==> config.mk <==
export PLATFORM = ihp-sg13g2
export DESIGN_NAME = led_sequence_flat
export DESIGN_NICKNAME = d
export VERILOG_FILES = /design/src/rtl/led_sequence_if.sv /design/src/rtl/led_sequence.sv /design/src/flat_wrapper.sv
export SDC_FILE = /design/constraint.sdc
export NUM_CORES = 1
export LEC_CHECK = 0
export ABC_AREA = 1
export BUFFER_PORTS_ARGS = -buffer_cell sg13g2_buf_1
export CORE_ASPECT_RATIO = 1.4
export CORE_MARGIN = 18
export CORE_UTILIZATION = 54
export CTS_CLUSTER_SIZE = 7
export DETAILED_ROUTE_END_ITERATION = 16
export GPL_ROUTABILITY_DRIVEN = 0
export PLACE_DENSITY = 0.79
export SLEW_MARGIN = 0
export SYNTH_ARGS = -nofsm -noshare
export SYNTH_HDL_FRONTEND = slang
export SYNTH_SLANG_ARGS = --single-unit
==> constraint.sdc <==
create_clock -name clock -period 2.3 [get_ports clock]
set_clock_uncertainty 0.05 [all_clocks]
set_input_delay 0.23 -clock clock [delete_from_list [all_inputs] [get_ports clock]]
set_output_delay 0.23 -clock clock [all_outputs]
set_load 0.05 [all_outputs]
==> src/rtl/led_sequence_if.sv <==
// rtl/led_sequence_if.sv - divisor input and LED/divided-clock outputs of the LED chaser
interface led_sequence_if #(
  parameter int NUM_LEDS  = 10,
  parameter int DIV_WIDTH = 32
);
  logic [DIV_WIDTH-1:0] divisor;
  logic                 div_clk;
  logic                 div_clk_n;
  logic [NUM_LEDS-1:0]  led_out;

  modport master (
    output divisor,
    input  div_clk,
    input  div_clk_n,
    input  led_out
  );

  modport slave (
    input  divisor,
    output div_clk,
    output div_clk_n,
    output led_out
  );
endinterface

==> src/rtl/led_sequence.sv <==
// rtl/led_sequence.sv - bouncing one-hot LED chaser driven by a programmable clock divider
module led_sequence #(
  parameter int NUM_LEDS  = 10,
  parameter int DIV_WIDTH = 32
) (
  input  logic         clock,
  input  logic         reset,
  led_sequence_if.slave bus
);

  typedef enum logic {
    DIR_UP   = 1'b0,
    DIR_DOWN = 1'b1
  } dir_t;

  localparam logic [DIV_WIDTH-1:0] DIV_ONE = {{(DIV_WIDTH-1){1'b0}}, 1'b1};
  localparam logic [NUM_LEDS-1:0]  LED_ONE = {{(NUM_LEDS-1){1'b0}}, 1'b1};

  logic [DIV_WIDTH-1:0] cnt;
  logic [DIV_WIDTH-1:0] eff_div;
  logic                 terminal;
  logic                 adv;
  logic                 div_clk_q;
  logic                 div_clk_n_q;
  logic [NUM_LEDS-1:0]  led_q;
  logic                 led_legal;
  dir_t                 dir;

  // Terminal count and the advance strobe; >= lets a shrunken divisor end the half-period at once
  always_comb begin
    eff_div   = (bus.divisor == '0) ? DIV_ONE : bus.divisor;
    terminal  = (cnt >= (eff_div - DIV_ONE));
    adv       = terminal && !div_clk_q;
    led_legal = (led_q != '0) && ((led_q & (led_q - LED_ONE)) == '0);
  end

  // Divide counter and the registered divided clock pair
  always_ff @(posedge clock or posedge reset) begin
    if (reset) begin
      cnt         <= '0;
      div_clk_q   <= 1'b0;
      div_clk_n_q <= 1'b1;
    end else if (terminal) begin
      cnt         <= '0;
      div_clk_q   <= ~div_clk_q;
      div_clk_n_q <= div_clk_q;
    end else begin
      cnt <= cnt + DIV_ONE;
    end
  end

  // Bounce sequencer, stepping only on the cycle div_clk rises; illegal patterns recover to bit 0
  always_ff @(posedge clock or posedge reset) begin
    if (reset) begin
      led_q <= LED_ONE;
      dir   <= DIR_UP;
    end else if (adv) begin
      if (!led_legal) begin
        led_q <= LED_ONE;
        dir   <= DIR_UP;
      end else begin
        case (dir)
          DIR_UP: begin
            if (led_q[NUM_LEDS-1]) begin
              dir   <= DIR_DOWN;
              led_q <= led_q >> 1;
            end else begin
              led_q <= led_q << 1;
            end
          end
          default: begin
            if (led_q[0]) begin
              dir   <= DIR_UP;
              led_q <= led_q << 1;
            end else begin
              led_q <= led_q >> 1;
            end
          end
        endcase
      end
    end
  end

  assign bus.div_clk   = div_clk_q;
  assign bus.div_clk_n = div_clk_n_q;
  assign bus.led_out   = led_q;

endmodule

==> src/flat_wrapper.sv <==
// flat-port wrapper written by rule: the top's interface ports become plain ports
module led_sequence_flat 
#(
  parameter int NUM_LEDS  = 10,
  parameter int DIV_WIDTH = 32
)
  (clock, reset, bus_divisor, bus_div_clk, bus_div_clk_n, bus_led_out);
  led_sequence_if #(.NUM_LEDS(NUM_LEDS), .DIV_WIDTH(DIV_WIDTH)) bus_i ();
  input  logic clock;
  input  logic reset;
  input wire logic [$bits(bus_i.divisor)-1:0] bus_divisor;
  output wire logic [$bits(bus_i.div_clk)-1:0] bus_div_clk;
  output wire logic [$bits(bus_i.div_clk_n)-1:0] bus_div_clk_n;
  output wire logic [$bits(bus_i.led_out)-1:0] bus_led_out;
  assign bus_i.divisor = bus_divisor;
  assign bus_div_clk = bus_i.div_clk;
  assign bus_div_clk_n = bus_i.div_clk_n;
  assign bus_led_out = bus_i.led_out;
  led_sequence #(.NUM_LEDS(NUM_LEDS), .DIV_WIDTH(DIV_WIDTH)) u_core (.clock(clock), .reset(reset), .bus(bus_i));
endmodule
### Word-level counts from Yosys, hierarchy flattened

Index checks and enable logic that the tools add are counted.

| storage, ports and cells | value |
|---|---|
| input bits | 34 |
| register bits | 45 |

| operators by class | value |
|---|---|
| add/subtract/negate cells | 3 |
| $lt $le $gt $ge | 1 |
| multiplexer cells | 10 |
| bitwise operators | 2 |
| reductions and logical operators | 6 |

Operator list:

| kind | number |
|---|---|
| $mux W32 | 2 |
| $mux W10 | 4 |
| $add A32 B1 Y32 const B | 1 |
| $ge A32 B32 Y1 | 1 |
| $logic_not A32 Y1 | 1 |
| $sub A32 B1 Y32 const B | 1 |
| $and A10 B10 Y10 | 1 |
| $logic_not A10 Y1 | 1 |
| $reduce_bool A10 Y1 | 1 |
| $sub A10 B1 Y10 const B | 1 |
| $mux W1 | 4 |
| $logic_and A1 B1 Y1 | 2 |
| $logic_not A1 Y1 | 1 |
| $not A1 Y1 | 1 |

### Depth between registers and ports, before layout

Gate-level depths: netlist of run 1.

| logic depth | value |
|---|---|
| word-level depth | 5 |
| mapped depth | 31 |
| depth with buffers taken out | 29 |

### Worst setup path after synthesis of run 1

Ideal clock, no wire load.

| path | value |
|---|---|
| path kind | register -> register |
| start point | register u_core.cnt[0] |
| end point | register u_core.cnt[29] |
| setup slack | 0.076 ns |
| buffers on the path | 0 |
| stages on the path, launching flop included | 29 |
| data arrival time | 2.054 ns |
| clock period less this slack | 2.224 ns |
| path through | dfrbpq_1 -> nand2_2 -> inv_4 -> nand2_2 -> nor2b_2 -> nand2_2 -> nor2b_2 -> nand2_2 -> nor2_2 -> nand2_2 -> nor2_2 -> nand2_2 -> nor2b_2 -> nand2_2 -> nor2_2 -> nand2_2 -> nor2_2 -> nand2_2 -> nor2b_2 -> nand2_2 -> nor2_2 -> nand2_2 -> nor2b_2 -> nand2_2 -> nor2_2 -> nand2_2 -> nor3_2 -> nor2_2 -> nor2_2 |

| on the way | value |
|---|---|
| cells in the longest elaborated chain, start to end | 2 |
| elaborated cells on any way between the ends | 3 |
| classes of those cells | add/sub: 1; order compare: 1; mux: 1 |

RTL lines:

| item | line | text |
|---|---|---|
| start, declared | led_sequence.sv:19 | `logic [DIV_WIDTH-1:0] cnt;` |
| start signal, assigned | led_sequence.sv:48 | `cnt <= cnt + DIV_ONE;` |
| $add A32 B1 Y32 / $ge A32 B32 Y1 (equally long branches) | led_sequence.sv:48, led_sequence.sv:32 |  |
| $mux W32 (*) | led_sequence.sv:43 | `end else if (terminal) begin` |

Mark *: on every way between the ends. The rest lies on a longest branch, timed or not.
A chain may end at the register's enable or synchronous reset.

### Worst setup path in the final report of run 1

| path | value |
|---|---|
| start point | register u_core.cnt[1] |
| end point | register u_core.cnt[28] |

The elaborated chain is that of the path after synthesis.

==> results.md, run 1 <==
- Min-delay worst type: reg -> reg
- RSZ-0062 raised after global routing: true
- CTS Buf Count: 9
- CTS root buffer: buf_4
- CP max stage cell: dfrbpq_2
- Most used DFF post-synth: dfrbpq_1
- Placeable core region: ~11,000 um^2
- Commonest cells after routing, fill and taps aside: buf_1 (177), nand2_1 (82), nor2_1 (72)
- Req. time, crit path: roughly 2400 ps
- Max-fanout violation count: 0
- Most common cell after layout, fill and taps aside: buf_1
- CP Launch Type: flop
- Worst skew pair latency: roughly 230 ps
- Htree depth: 3
- Yosys top cell area share: 0.359
- Clock net sink count: 45
- Metal4 routed WL: 944 um
- Final worst-path cycle share: 1.06
- Finished Core Util: 0.736
- Worst Path Buf+Inv: 3
- Pre-antenna DRT Iters: 4
- Synth area leaders: dfrbpq_1 (36%), nand2_1 (13%), nor2_1 (10%)
- CP Class: reg -> reg
- Die area: 20,500 um^2
- CTS tree: done
- Hold slack: 261 ps
- Die H: 162 um
- Yosys warns: 1
- Synthesized net count: 549
- Post-synthesis sequential area ratio: 0.359
- Setup crit end kind: flop
- Pin count of the biggest net entering global routing: 9
- Min-Delay Startpoint: u_core.bus.led_out[4]
- Static Leak: approximately 240 nW
- Slew Limit Fails: 0
- Final hold vios: 0
- Clock slew at reported path FFs: ~50 ps
- Residual DRC: 0
- CP arrival: ~2500 ps
- Mapped cell area: around 6100 um^2
- Max Cap Viol: 0
- GR Overflow Total: 0
- Critical path's top delay family: simple AND/OR/NAND/NOR gates
- Slowest Stage Delay on Critical Path: roughly 190 ps
- Final setup TNS: -1020 ps
- DR vias: about 4,000
- Status: complete, but fails checks
- Crit-path max FO: 4
- Initial DRC Count: 230
- Post-layout minimum cycle time: between 2000 and 2500 ps
- CTS Buffer Depth: 2
- Total global-route track usage: 0.0872
- Peak VDD IR: around 0.0033 V
- # port buffers: 45
- Slew HR: 0.906
- Critical path startpoint: u_core.cnt[1]
- Metal3 WL: ~4.7 mm
- Number of antenna diodes: 0
- Final WL: 13.7 mm
- Power density cells: 304 nW/um^2
- RR Startpoint: u_core.cnt[1]
- Wire per inst: approximately 19 um
- Number of global-route vias before repair: roughly 3,600
- Starting density of the core: 0.549
- Ports: 46
- Failing checks: negative setup slack
- Synth area leader: dfrbpq_1
- Detail Route Antenna Nets: 0
- #FFs+latches synth: 45
- Antenna violations before repair: 0
- Via density: ~5.5
- Average size of a mapped cell: about 12 um^2
- Distinct cells, synth: 30
- Final Cell Area: 8240 um^2
- Metal2 Routed Length: approximately 8 mm
- Total power: ~2.5 mW
- Final Worst Setup Slack: -145 ps
- Placement Cell Area: 7230 um^2
- Worst Tran Pin Value: 236 ps
- Area grow syn2layout: 34.1%
- Die X: 126 um
- Ratio of cells with drive above 1 in the final layout: 0.197
- First-pass GRT wire length: just over 20 mm
- Detailed Place HPWL: between 9 and 10 mm
- Setup Viol. Count Final: 28
- Number of nets in the layout: 754
- FP Rows: 33
- Most frequent CP cell: nand2_2
- Mapped Cells: around 500
- Tapcell count: 0
- Max Clk Rate: between 400 and 500 MHz
==> worst paths after layout <==
check,depth (start not counted),slack [ps],end
min in group asynchronous,2,300,u_core.bus.div_clk_n
hold / removal,2,260,u_core.bus.led_out[4]
hold reg to reg,2,260,u_core.bus.led_out[4]
setup / recovery,30,-140,u_core.cnt[28]
setup reg to reg,30,-140,u_core.cnt[28]
max in group asynchronous,4,1360,u_core.cnt[4]
==> registers in the layout, summed over array words and instances (netlist names) <==
signal	flops
u_core.dir	1
u_core.bus.led_out	10
u_core.cnt	32
u_core.bus.div_clk	1
u_core.bus.div_clk_n	1
==> worst register-to-register path, delay by kind of cell, from the launching register on <==
family | cells | stage delay, ps
and+or+nand+nor | 27 | 1890
buffers and inverters | 3 | 210
DFF | 1 | 190
==> synthesized netlist by cell type, drive strengths merged (8+ instances only) <==
cell,count
a21oi,24
dfrbpq,45
nand2b,10
nand3,32
nand2,124
inv,67
buf,8
nor2b,9
o21ai,28
nor3,33
xnor2,10
nor2,99
==> power breakdown <==
part | internal, mW | total (mW) | switching (mW)
registers | 1.28 | 1.37 | 0.0979
logic | 0.326 | 0.807 | 0.481
clock network | 0.148 | 0.324 | 0.176
==> stage by stage <==
| step | setup slack (ps) | instances |
|---|---|---|
| after floorplan | 75.9 | 515 |
| after global placement | -134 | 661 |
| after detailed placement | -229 | 661 |
| after CTS | -10.1 | 695 |
| after global routing | -315 | 721 |
| final | -145 | 721 |
==> kinds of logic (layout without fill, tap and decap cells) <==
kind of cell              count (synthesis)  in the layout  synth area share
xor gates and xnor gates                 13             13            0.0307
DFF                                      45             45             0.359
AOI/OAI and AO/OA                        60             60            0.0924
buffers and inverters                    75            281            0.0768
and+or+nand+nor                         322            322             0.441
==> final cells by class <==
cell class,instances,area (um^2)
multi-input combinational,395,3770
fill,528,2950
sequential,45,2210
timing repair buffer,202,1740
inverter,67,379
clock buffer,9,131
clock inverter,3,16.3
==> metal layers <==
metal / up-vias / share of wire / GRT usage
Metal1: 2098 / - / -
Metal5: - / 0 / 0
Metal2: 1743 / 0.59 / 0.256
Metal3: 151 / 0.34 / 0.108
Metal4: 0 / 0.069 / 0.00419
==> what timing repair did <==
item,4_1_cts,5_1_grt
pin swaps,9,26
setup buffers,22,30
setup endpoints to repair,1,45
hold buffers,0,0
gates resized for setup,1,94
Note: power is estimated with default switching activity, not from simulation.
==> run 2: changes to the inputs <==
ABC_AREA = unset   (was 1)
CORE_UTILIZATION = 55   (was 54)
==> run 2 against run 1 <==
  * The run still ends with negative setup slack unresolved
  * Synthesized cell count is 7.0% higher
  * Count of clock-buffer cells in the layout stayed put
  * Wire length is 24% higher
  * Die area is 13% higher
  * Final cell count is 2.8% lower
  * Maximum frequency is 1.8% lower
  * Register-to-register slack better by 170 ps
  * Global-route usage is 1.0 points higher
  * First-iteration DRC count is 67% higher
  * Critical path type is now in -> reg
  * Largest cell class unchanged
  * Highest routed layer is now Metal5
==> results.md, run 2 <==
- Wire per inst: 24.3 um (was 19.0 um)
- Footprint of the multi-input gates: 4780 um^2 (was 3770 um^2)
- #FFs+latches synth: 45 (unchanged)
- Detail Route Antenna Nets: 0 (unchanged)
- CTS Buffer Depth: 2 (unchanged)
- Min-delay worst type: reg -> reg (unchanged)
- Metal2 Routed Length: 9.71 mm (was 8.09 mm)
- Clock net sink count: 45 (unchanged)
- Synthesized net count: 585 (was 549)
- # port buffers: 45 (unchanged)
- Static Leak: 287 nW (was 235 nW)
- Ratio of cells with drive above 1 in the final layout: 0.121 (was 0.197)
- Commonest cells after routing, fill and taps aside: buf_1 (154), dfrbpq_1 (45), xnor2_1 (36) (was buf_1 (177), nand2_1 (82), nor2_1 (72))
- Max Clk Rate: 402 MHz (was 409 MHz)
- Most common cell after layout, fill and taps aside: buf_1 (unchanged)
- Worst skew pair latency: 230 ps (about the same)
- Worst Tran Pin Value: 357 ps (was 236 ps)
- Antenna violations before repair: 0 (unchanged)
- Synth area leader: dfrbpq_1 (unchanged)
- Power density cells: 316 nW/um^2 (was 304 nW/um^2)
- CP Class: in -> reg (was reg -> reg)
- Yosys top cell area share: 0.300 (was 0.359)
- Area grow syn2layout: 24.4% (was 34.1%)
- Synth area leaders: dfrbpq_1 (30%), xnor2_1 (7.1%), mux2_1 (5.7%) (was dfrbpq_1 (36%), nand2_1 (13%), nor2_1 (10%))
- Starting density of the core: 0.573 (was 0.549)
- Most frequent cells after synthesis: dfrbpq_1 (45), nor3_1 (44), buf_1 (41) (was nand2_1 (107), nor2_1 (87), inv_1 (64))
- Mapped Cells: 551 (was 515)
- Metal3 WL: 5.60 mm (was 4.66 mm)
- Post-layout minimum cycle time: 2490 ps (was 2440 ps)
- Inst Count DP: 667 (was 661)
- Final worst-path cycle share: 1.08 (was 1.06)
- Most used DFF post-synth: dfrbpq_1 (unchanged)
- Final Worst Setup Slack: -189 ps (was -145 ps)
- Die H: 173 um (was 162 um)
- Placeable core region: 12,800 um^2 (was 11,200 um^2)
- Max Cap Viol: 0 (unchanged)
- Via density: 6.56 (was 5.54)
- Number of global-route vias before repair: 4,250 (was 3,634)
- Sequential cell area: 2200 um^2 (was 2210 um^2)
- CP arrival: 2540 ps (was 2500 ps)
- Die area: 23,100 um^2 (was 20,500 um^2)
- Filler Cells Inserted: 605 (was 528)
- Initial DRC Count: 385 (was 230)
- CTS Buf Count: 9 (unchanged)
- First-pass GRT wire length: 26.1 mm (was 20.8 mm)
- Detailed Place HPWL: 12.4 mm (was 9.96 mm)
- Slew HR: 0.858 (was 0.906)
- RR Startpoint: u_core.cnt[26] (was u_core.cnt[1])
- Pre-antenna DRT Iters: 5 (was 4)
- Failing checks: negative setup slack (unchanged)
- Final hold vios: 0 (unchanged)
- Tapcell count: 0 (unchanged)
- FP Rows: 35 (was 33)
- Total global-route track usage: 0.0974 (was 0.0872)
- RSZ-0062 raised after global routing: true (unchanged)
- Number of antenna diodes: 0 (unchanged)
- Slew Limit Fails: 0 (unchanged)
- Number of nets in the layout: 734 (was 754)
- Setup crit end kind: flop (unchanged)
- Htree depth: 3 (unchanged)
- Layout Cells excl Fill: 701 (was 721)
- Max-fanout violation count: 0 (unchanged)
- Top-count cell post-synth: dfrbpq_1 (was nand2_1)
- Crit-path max FO: 7 (was 4)
- Metal4 routed WL: 1.70 mm (was 944 um)
- CTS root buffer: buf_4 (unchanged)
- DR vias: 4,601 (was 3,992)
- Ports: 46 (unchanged)
- Critical path startpoint: bus_divisor[1] (was u_core.cnt[1])
- Req. time, crit path: 2360 ps (was 2350 ps)
- Pin count of the biggest net entering global routing: 9 (unchanged)
- Status: complete, but fails checks (unchanged)
- Final WL: 17.0 mm (was 13.7 mm)
- Cts hold-fix bufs: 0 (unchanged)
- Clock slew at reported path FFs: 50 ps (about the same)
- Mapped cell area: 7350 um^2 (was 6150 um^2)
- Yosys warns: 1 (unchanged)
- Residual DRC: 0 (unchanged)
- Average size of a mapped cell: 13.3 um^2 (was 11.9 um^2)
- Top reg by flops: u_core.cnt (unchanged)
- Min-Delay Startpoint: u_core.bus.div_clk (was u_core.bus.led_out[4])
- Total power: 2.89 mW (was 2.50 mW)
- Distinct cells, synth: 33 (was 30)
- Setup Viol. Count Final: 45 (was 28)
- Number of flip-flops under the largest register name: 32 (unchanged)
- Post-synthesis sequential area ratio: 0.300 (was 0.359)
- CP Launch Type: primary input (was flop)
- Peak VDD IR: 0.00402 V (was 0.00329 V)
- CTS tree: done (unchanged)
- Die X: 134 um (was 126 um)
- GR Overflow Total: 0 (unchanged)
-- run 2: cell types whose count changed in the layout (fill, tap and decap cells not counted), moves of 12 or more --
| cell | delta |
|---|---|
| buf_1 | -23 |
| nand2_1 | -51 |
| nand2b_1 | +16 |
| nor2_2 | -25 |
| mux2_1 | +23 |
| and2_1 | +20 |
| nand4_1 | +17 |
| nand3_1 | -15 |
| xnor2_1 | +26 |
| nor2b_1 | +12 |
| a221oi_1 | +16 |
| nand2_2 | -42 |
| nor2_1 | -38 |
| inv_1 | -31 |
-- run 2: final cells by class --
cell class	count	area share
repair buffers	189	0.200
inverters	32	0.0191
flip-flops and latches	45	0.241
clock inverters	3	0.00179
clock buffers	9	0.0143
multi-input cells	423	0.523
-- run 2: metal layers --
layer   vias up  GRT usage  share of wire
Metal5        -          0        0.00029
Metal4        2    0.00291           0.10
Metal3      278      0.113           0.33
Metal2     2056      0.299           0.57
Metal1     2265          -              -
-- run 2: cell families (layout without fill, tap and decap cells) --
group	Yosys count	count (layout)	synth area share
compound gates	94	94	0.135
xor+xnor	47	47	0.0929
buf+inv	83	233	0.0827
flops	45	45	0.300
mux	23	23	0.0568
simple gates	259	259	0.332
-- run 2: path summary, 6_finish.rpt --
kind,endpoint,slack [ps],cells after the start
max,u_core.dir,-190,18
min,u_core.bus.div_clk,270,1
max reg2reg,u_core.bus.led_out[2],30,13
min reg2reg,u_core.bus.div_clk,270,1
max in group asynchronous,u_core.cnt[13],1340,4
min in group asynchronous,u_core.bus.led_out[9],330,2
-- run 2: metrics by stage --
step                instance area (um^2)  hold slack, ps  setup WS, ps  setup TNS [ps]   util
floorplan                           7400             249          -107           -1070      -
global placement                    8250             255          -309          -12780  0.643
detailed placement                  8250             267          -440          -17910  0.643
CTS                                 8790             274          -133           -4290  0.685
global route                        9140             305          -303          -10200  0.713
finish                              9140             269          -189           -4060  0.713
-- run 2: timing repair --
action | 4_1_cts | 5_1_grt
resized for setup | 46 | 28
setup endpoints to repair | 45 | 45
hold endpoints to repair | 0 | 0
pin swaps | 29 | 10
setup buffers | 9 | 16
-- run 2: critical path: stages --
cell and delay, ps:
buf_16 60, nor4_2 210, nand4_1 160, buf_4 120, buf_1 80, buf_1 100
a21oi_2 100, buf_2 130, xnor2_1 100, a21oi_1 110, a221oi_1 210, nor3_1 80
nor2_1 120, a221oi_1 100, buf_2 120, o21ai_1 180, buf_4 190, mux2_1 170
-- run 2: report_power, final --
part	internal, mW	total (mW)	switching, mW
logic	0.446	0.978	0.532
registers	1.36	1.58	0.221
clock network	0.148	0.329	0.181
total	1.95	2.89	0.934
==> run 3: changes to the inputs <==
CORE_UTILIZATION = 40   (was 55)
PLACE_DENSITY = unset   (was 0.79)
==> run 3 against run 2 <==
  * The run still ends with negative setup slack unresolved
  * Clock power up 45%
  * Maximum frequency increased by 3.5%
  * Register-to-register slack improved by 110 ps
  * Critical path type unchanged
  * Utilization is 22 points lower
  * Sequential share of layout area rose by 0.78 points
  * First-iteration DRC count decreased by 4.2%
  * Critical endpoint is now u_core.cnt[31]
  * Count of clock-buffer cells in the layout unchanged
  * Largest cell class unchanged
  * Combinational power is 8.9% lower
==> results.md, run 3 (synthesis results as in run 2) <==
- Die H: 196 um (was 173 um)
- Ratio of cells with drive above 1 in the final layout: 0.0950 (was 0.121)
- Pre-antenna DRT Iters: 4 (was 5)
- Power density cells: 331 nW/um^2 (was 316 nW/um^2)
- # port buffers: 45 (unchanged)
- Setup Viol. Count Final: 45 (unchanged)
- Finished Core Util: 0.488 (was 0.713)
- Sw Share: 0.298 (was 0.324)
- Worst skew pair latency: 170 ps (was 230 ps)
- Final Cell Area: 8850 um^2 (was 9140 um^2)
- Final setup TNS: -3530 ps (was -4060 ps)
- Worst R2R Setup Slack: 140 ps (was 30 ps)
- CTS Buf Count: 9 (unchanged)
- Die area: 29,600 um^2 (was 23,100 um^2)
- Clock slew at reported path FFs: 30 ps (was 50 ps)
- Wire per inst: 22.4 um (was 24.3 um)
- Area grow syn2layout: 20.5% (was 24.4%)
- CP max stage cell: nor4_2 (unchanged)
- Peak VDD IR: 0.00501 V (was 0.00402 V)
- Critical Path, Cell by Cell: buf_2 -> nor4_2 -> nand4_1 -> buf_4 -> nor4_2 -> nand2b_1 -> mux2_1 -> nand4_1 -> nor4_2 -> nand4_1 -> a221oi_1 -> buf_2 -> nor2_2 -> buf_8 -> nor2b_1 (was buf_16 -> nor4_2 -> nand4_1 -> buf_4 -> buf_1 -> buf_1 -> a21oi_2 -> buf_2 -> xnor2_1 -> a21oi_1 -> a221oi_1 -> nor3_1 -> nor2_1 -> a221oi_1 -> buf_2 -> o21ai_1 -> buf_4 -> mux2_1)
- Tapcell count: 0 (unchanged)
- Filler Cells Inserted: 1,114 (was 605)
- Slew HR: 0.882 (was 0.858)
- First-pass GRT wire length: 25.3 mm (was 26.1 mm)
- Req. time, crit path: 2300 ps (was 2360 ps)
- CP Launch Type: primary input (unchanged)
- Int Power: 2.06 mW (was 1.95 mW)
- Pin count of the biggest net entering global routing: 9 (unchanged)
- Most common cell after layout, fill and taps aside: buf_1 (unchanged)
- RSZ-0062 raised after global routing: true (unchanged)
- Max Clk Rate: 416 MHz (was 402 MHz)
- Clock share of power: 0.163 (was 0.114)
- DR vias: 4,329 (was 4,601)
- Final WL: 15.6 mm (was 17.0 mm)
- Final Worst Setup Slack: -103 ps (was -189 ps)
- Sw Pwr: 0.875 mW (was 0.934 mW)
- Layout Cells excl Fill: 695 (was 701)
- Detailed Place HPWL: 12.6 mm (was 12.4 mm)
- CTS Buffer Depth: 2 (unchanged)
- Metal2 Routed Length: 9.21 mm (was 9.71 mm)
- Metal3 WL: 5.43 mm (was 5.60 mm)
- Setup crit end kind: flop (unchanged)
- Gate power share: 0.304 (was 0.339)
- Inst Count DP: 667 (unchanged)
- CP Class: in -> reg (unchanged)
- Final hold vios: 0 (unchanged)
- Die X: 151 um (was 134 um)
- CP arrival: 2410 ps (was 2540 ps)
- Crit-path max FO: 7 (unchanged)
- Total global-route track usage: 0.0721 (was 0.0974)
- Number of global-route vias before repair: 4,184 (was 4,250)
- Placeable core region: 18,100 um^2 (was 12,800 um^2)
- Number of nets in the layout: 728 (was 734)
- Failing checks: negative setup slack (unchanged)
- Placement Cell Area: 8240 um^2 (was 8250 um^2)
- Top reg by flops: u_core.cnt (unchanged)
- CTS root buffer: buf_8 (was buf_4)
- FP Rows: 42 (was 35)
- Initial DRC Count: 369 (was 385)
- Static Leak: 615 nW (was 287 nW)
- Final worst-path cycle share: 1.04 (was 1.08)
- Max-fanout violation count: 0 (unchanged)
- Hold slack: 245 ps (was 269 ps)
- Metal4 routed WL: 939 um (was 1.70 mm)
- Slowest Stage Delay on Critical Path: 230 ps (was 210 ps)
- Status: complete, but fails checks (unchanged)
- Via density: 6.23 (was 6.56)
- Antenna violations before repair: 0 (unchanged)
- Slew Limit Fails: 0 (unchanged)
- Number of flip-flops under the largest register name: 32 (unchanged)
- Post-layout minimum cycle time: 2400 ps (was 2490 ps)
- Ports: 46 (unchanged)
- Worst Tran Pin Value: 296 ps (was 357 ps)
- Max Cap Viol: 0 (unchanged)
- GR Overflow Total: 0 (unchanged)
- Flop pwr share: 0.534 (was 0.547)
- Number of antenna diodes: 0 (unchanged)
- Cts hold-fix bufs: 0 (unchanged)
- Total power: 2.93 mW (was 2.89 mW)
- Min-delay worst type: reg -> reg (unchanged)
- Htree depth: 3 (unchanged)
- Residual DRC: 0 (unchanged)
- Commonest cells after routing, fill and taps aside: buf_1 (150), dfrbpq_1 (45), xnor2_1 (36) (was buf_1 (154), dfrbpq_1 (45), xnor2_1 (36))
- CTS tree: done (unchanged)
- Setup Slack @ Placement: -391 ps (was -440 ps)
- Starting density of the core: 0.405 (was 0.573)
- Detail Route Antenna Nets: 0 (unchanged)
- Clock net sink count: 45 (unchanged)
## run 3: cell count changes in the layout (fill, tap and decap cells not counted), moves of 4 or more
| cell | delta |
|---|---|
| buf_2 | +6 |
| buf_16 | -4 |
| nor3_2 | -15 |
| nor3_1 | +15 |
| buf_4 | -8 |
| buf_1 | -4 |
| buf_8 | +4 |
## run 3: power by group through the flow
| stage | clock, mW | sequential, mW | combinational [mW] |
|---|---|---|---|
| after floorplan | 0 | 1.48 | 0.722 |
| after global placement | 0 | 1.57 | 0.821 |
| after detailed placement | 0 | 1.57 | 0.849 |
| after CTS | 0.490 | 1.57 | 0.886 |
| after global routing | 0.523 | 1.60 | 0.995 |
| final | 0.477 | 1.57 | 0.891 |
## run 3: layout make-up
type	instances	area (um^2)	share of cell area
Timing Repair Buffer	183	1570	0.177
Multi-Input combinational cell	423	4680	0.528
Sequential cell	45	2200	0.249
Clock inverter	3	16.3	0.00184
Clock buffer	9	212	0.0240
Inverter	32	174	0.0197
## run 3: path summary, 6_finish.rpt
check	start	end	cells past startpoint
min in group asynchronous	reset	u_core.bus.led_out[2]	2
hold / removal	u_core.bus.div_clk	u_core.bus.div_clk	1
setup reg to reg	u_core.cnt[1]	u_core.cnt[27]	11
setup / recovery	bus_divisor[0]	u_core.cnt[31]	15
hold reg to reg	u_core.bus.div_clk	u_core.bus.div_clk	1
max in group asynchronous	reset	u_core.cnt[11]	4
## run 3: what timing repair did
item	CTS	global route
setup buffers	13	4
pin swaps	15	8
resized for setup	33	9
setup endpoints to repair	45	45
## run 3: layer usage
metal   vias to the layer above  part of all wire  global-route usage
Metal5                        -                 0                   0
Metal4                        0             0.060             0.00329
Metal3                      170              0.35              0.0897
Metal2                     1906              0.59               0.207
Metal1                     2253                 -                   -
## run 3: critical path: cells and delay by family
family | cells | cell delay [ps]
AOI/OAI and AO/OA | 1 | 190
buffers and inverters | 4 | 440
muxes | 1 | 160
and+or+nand+nor | 9 | 1390
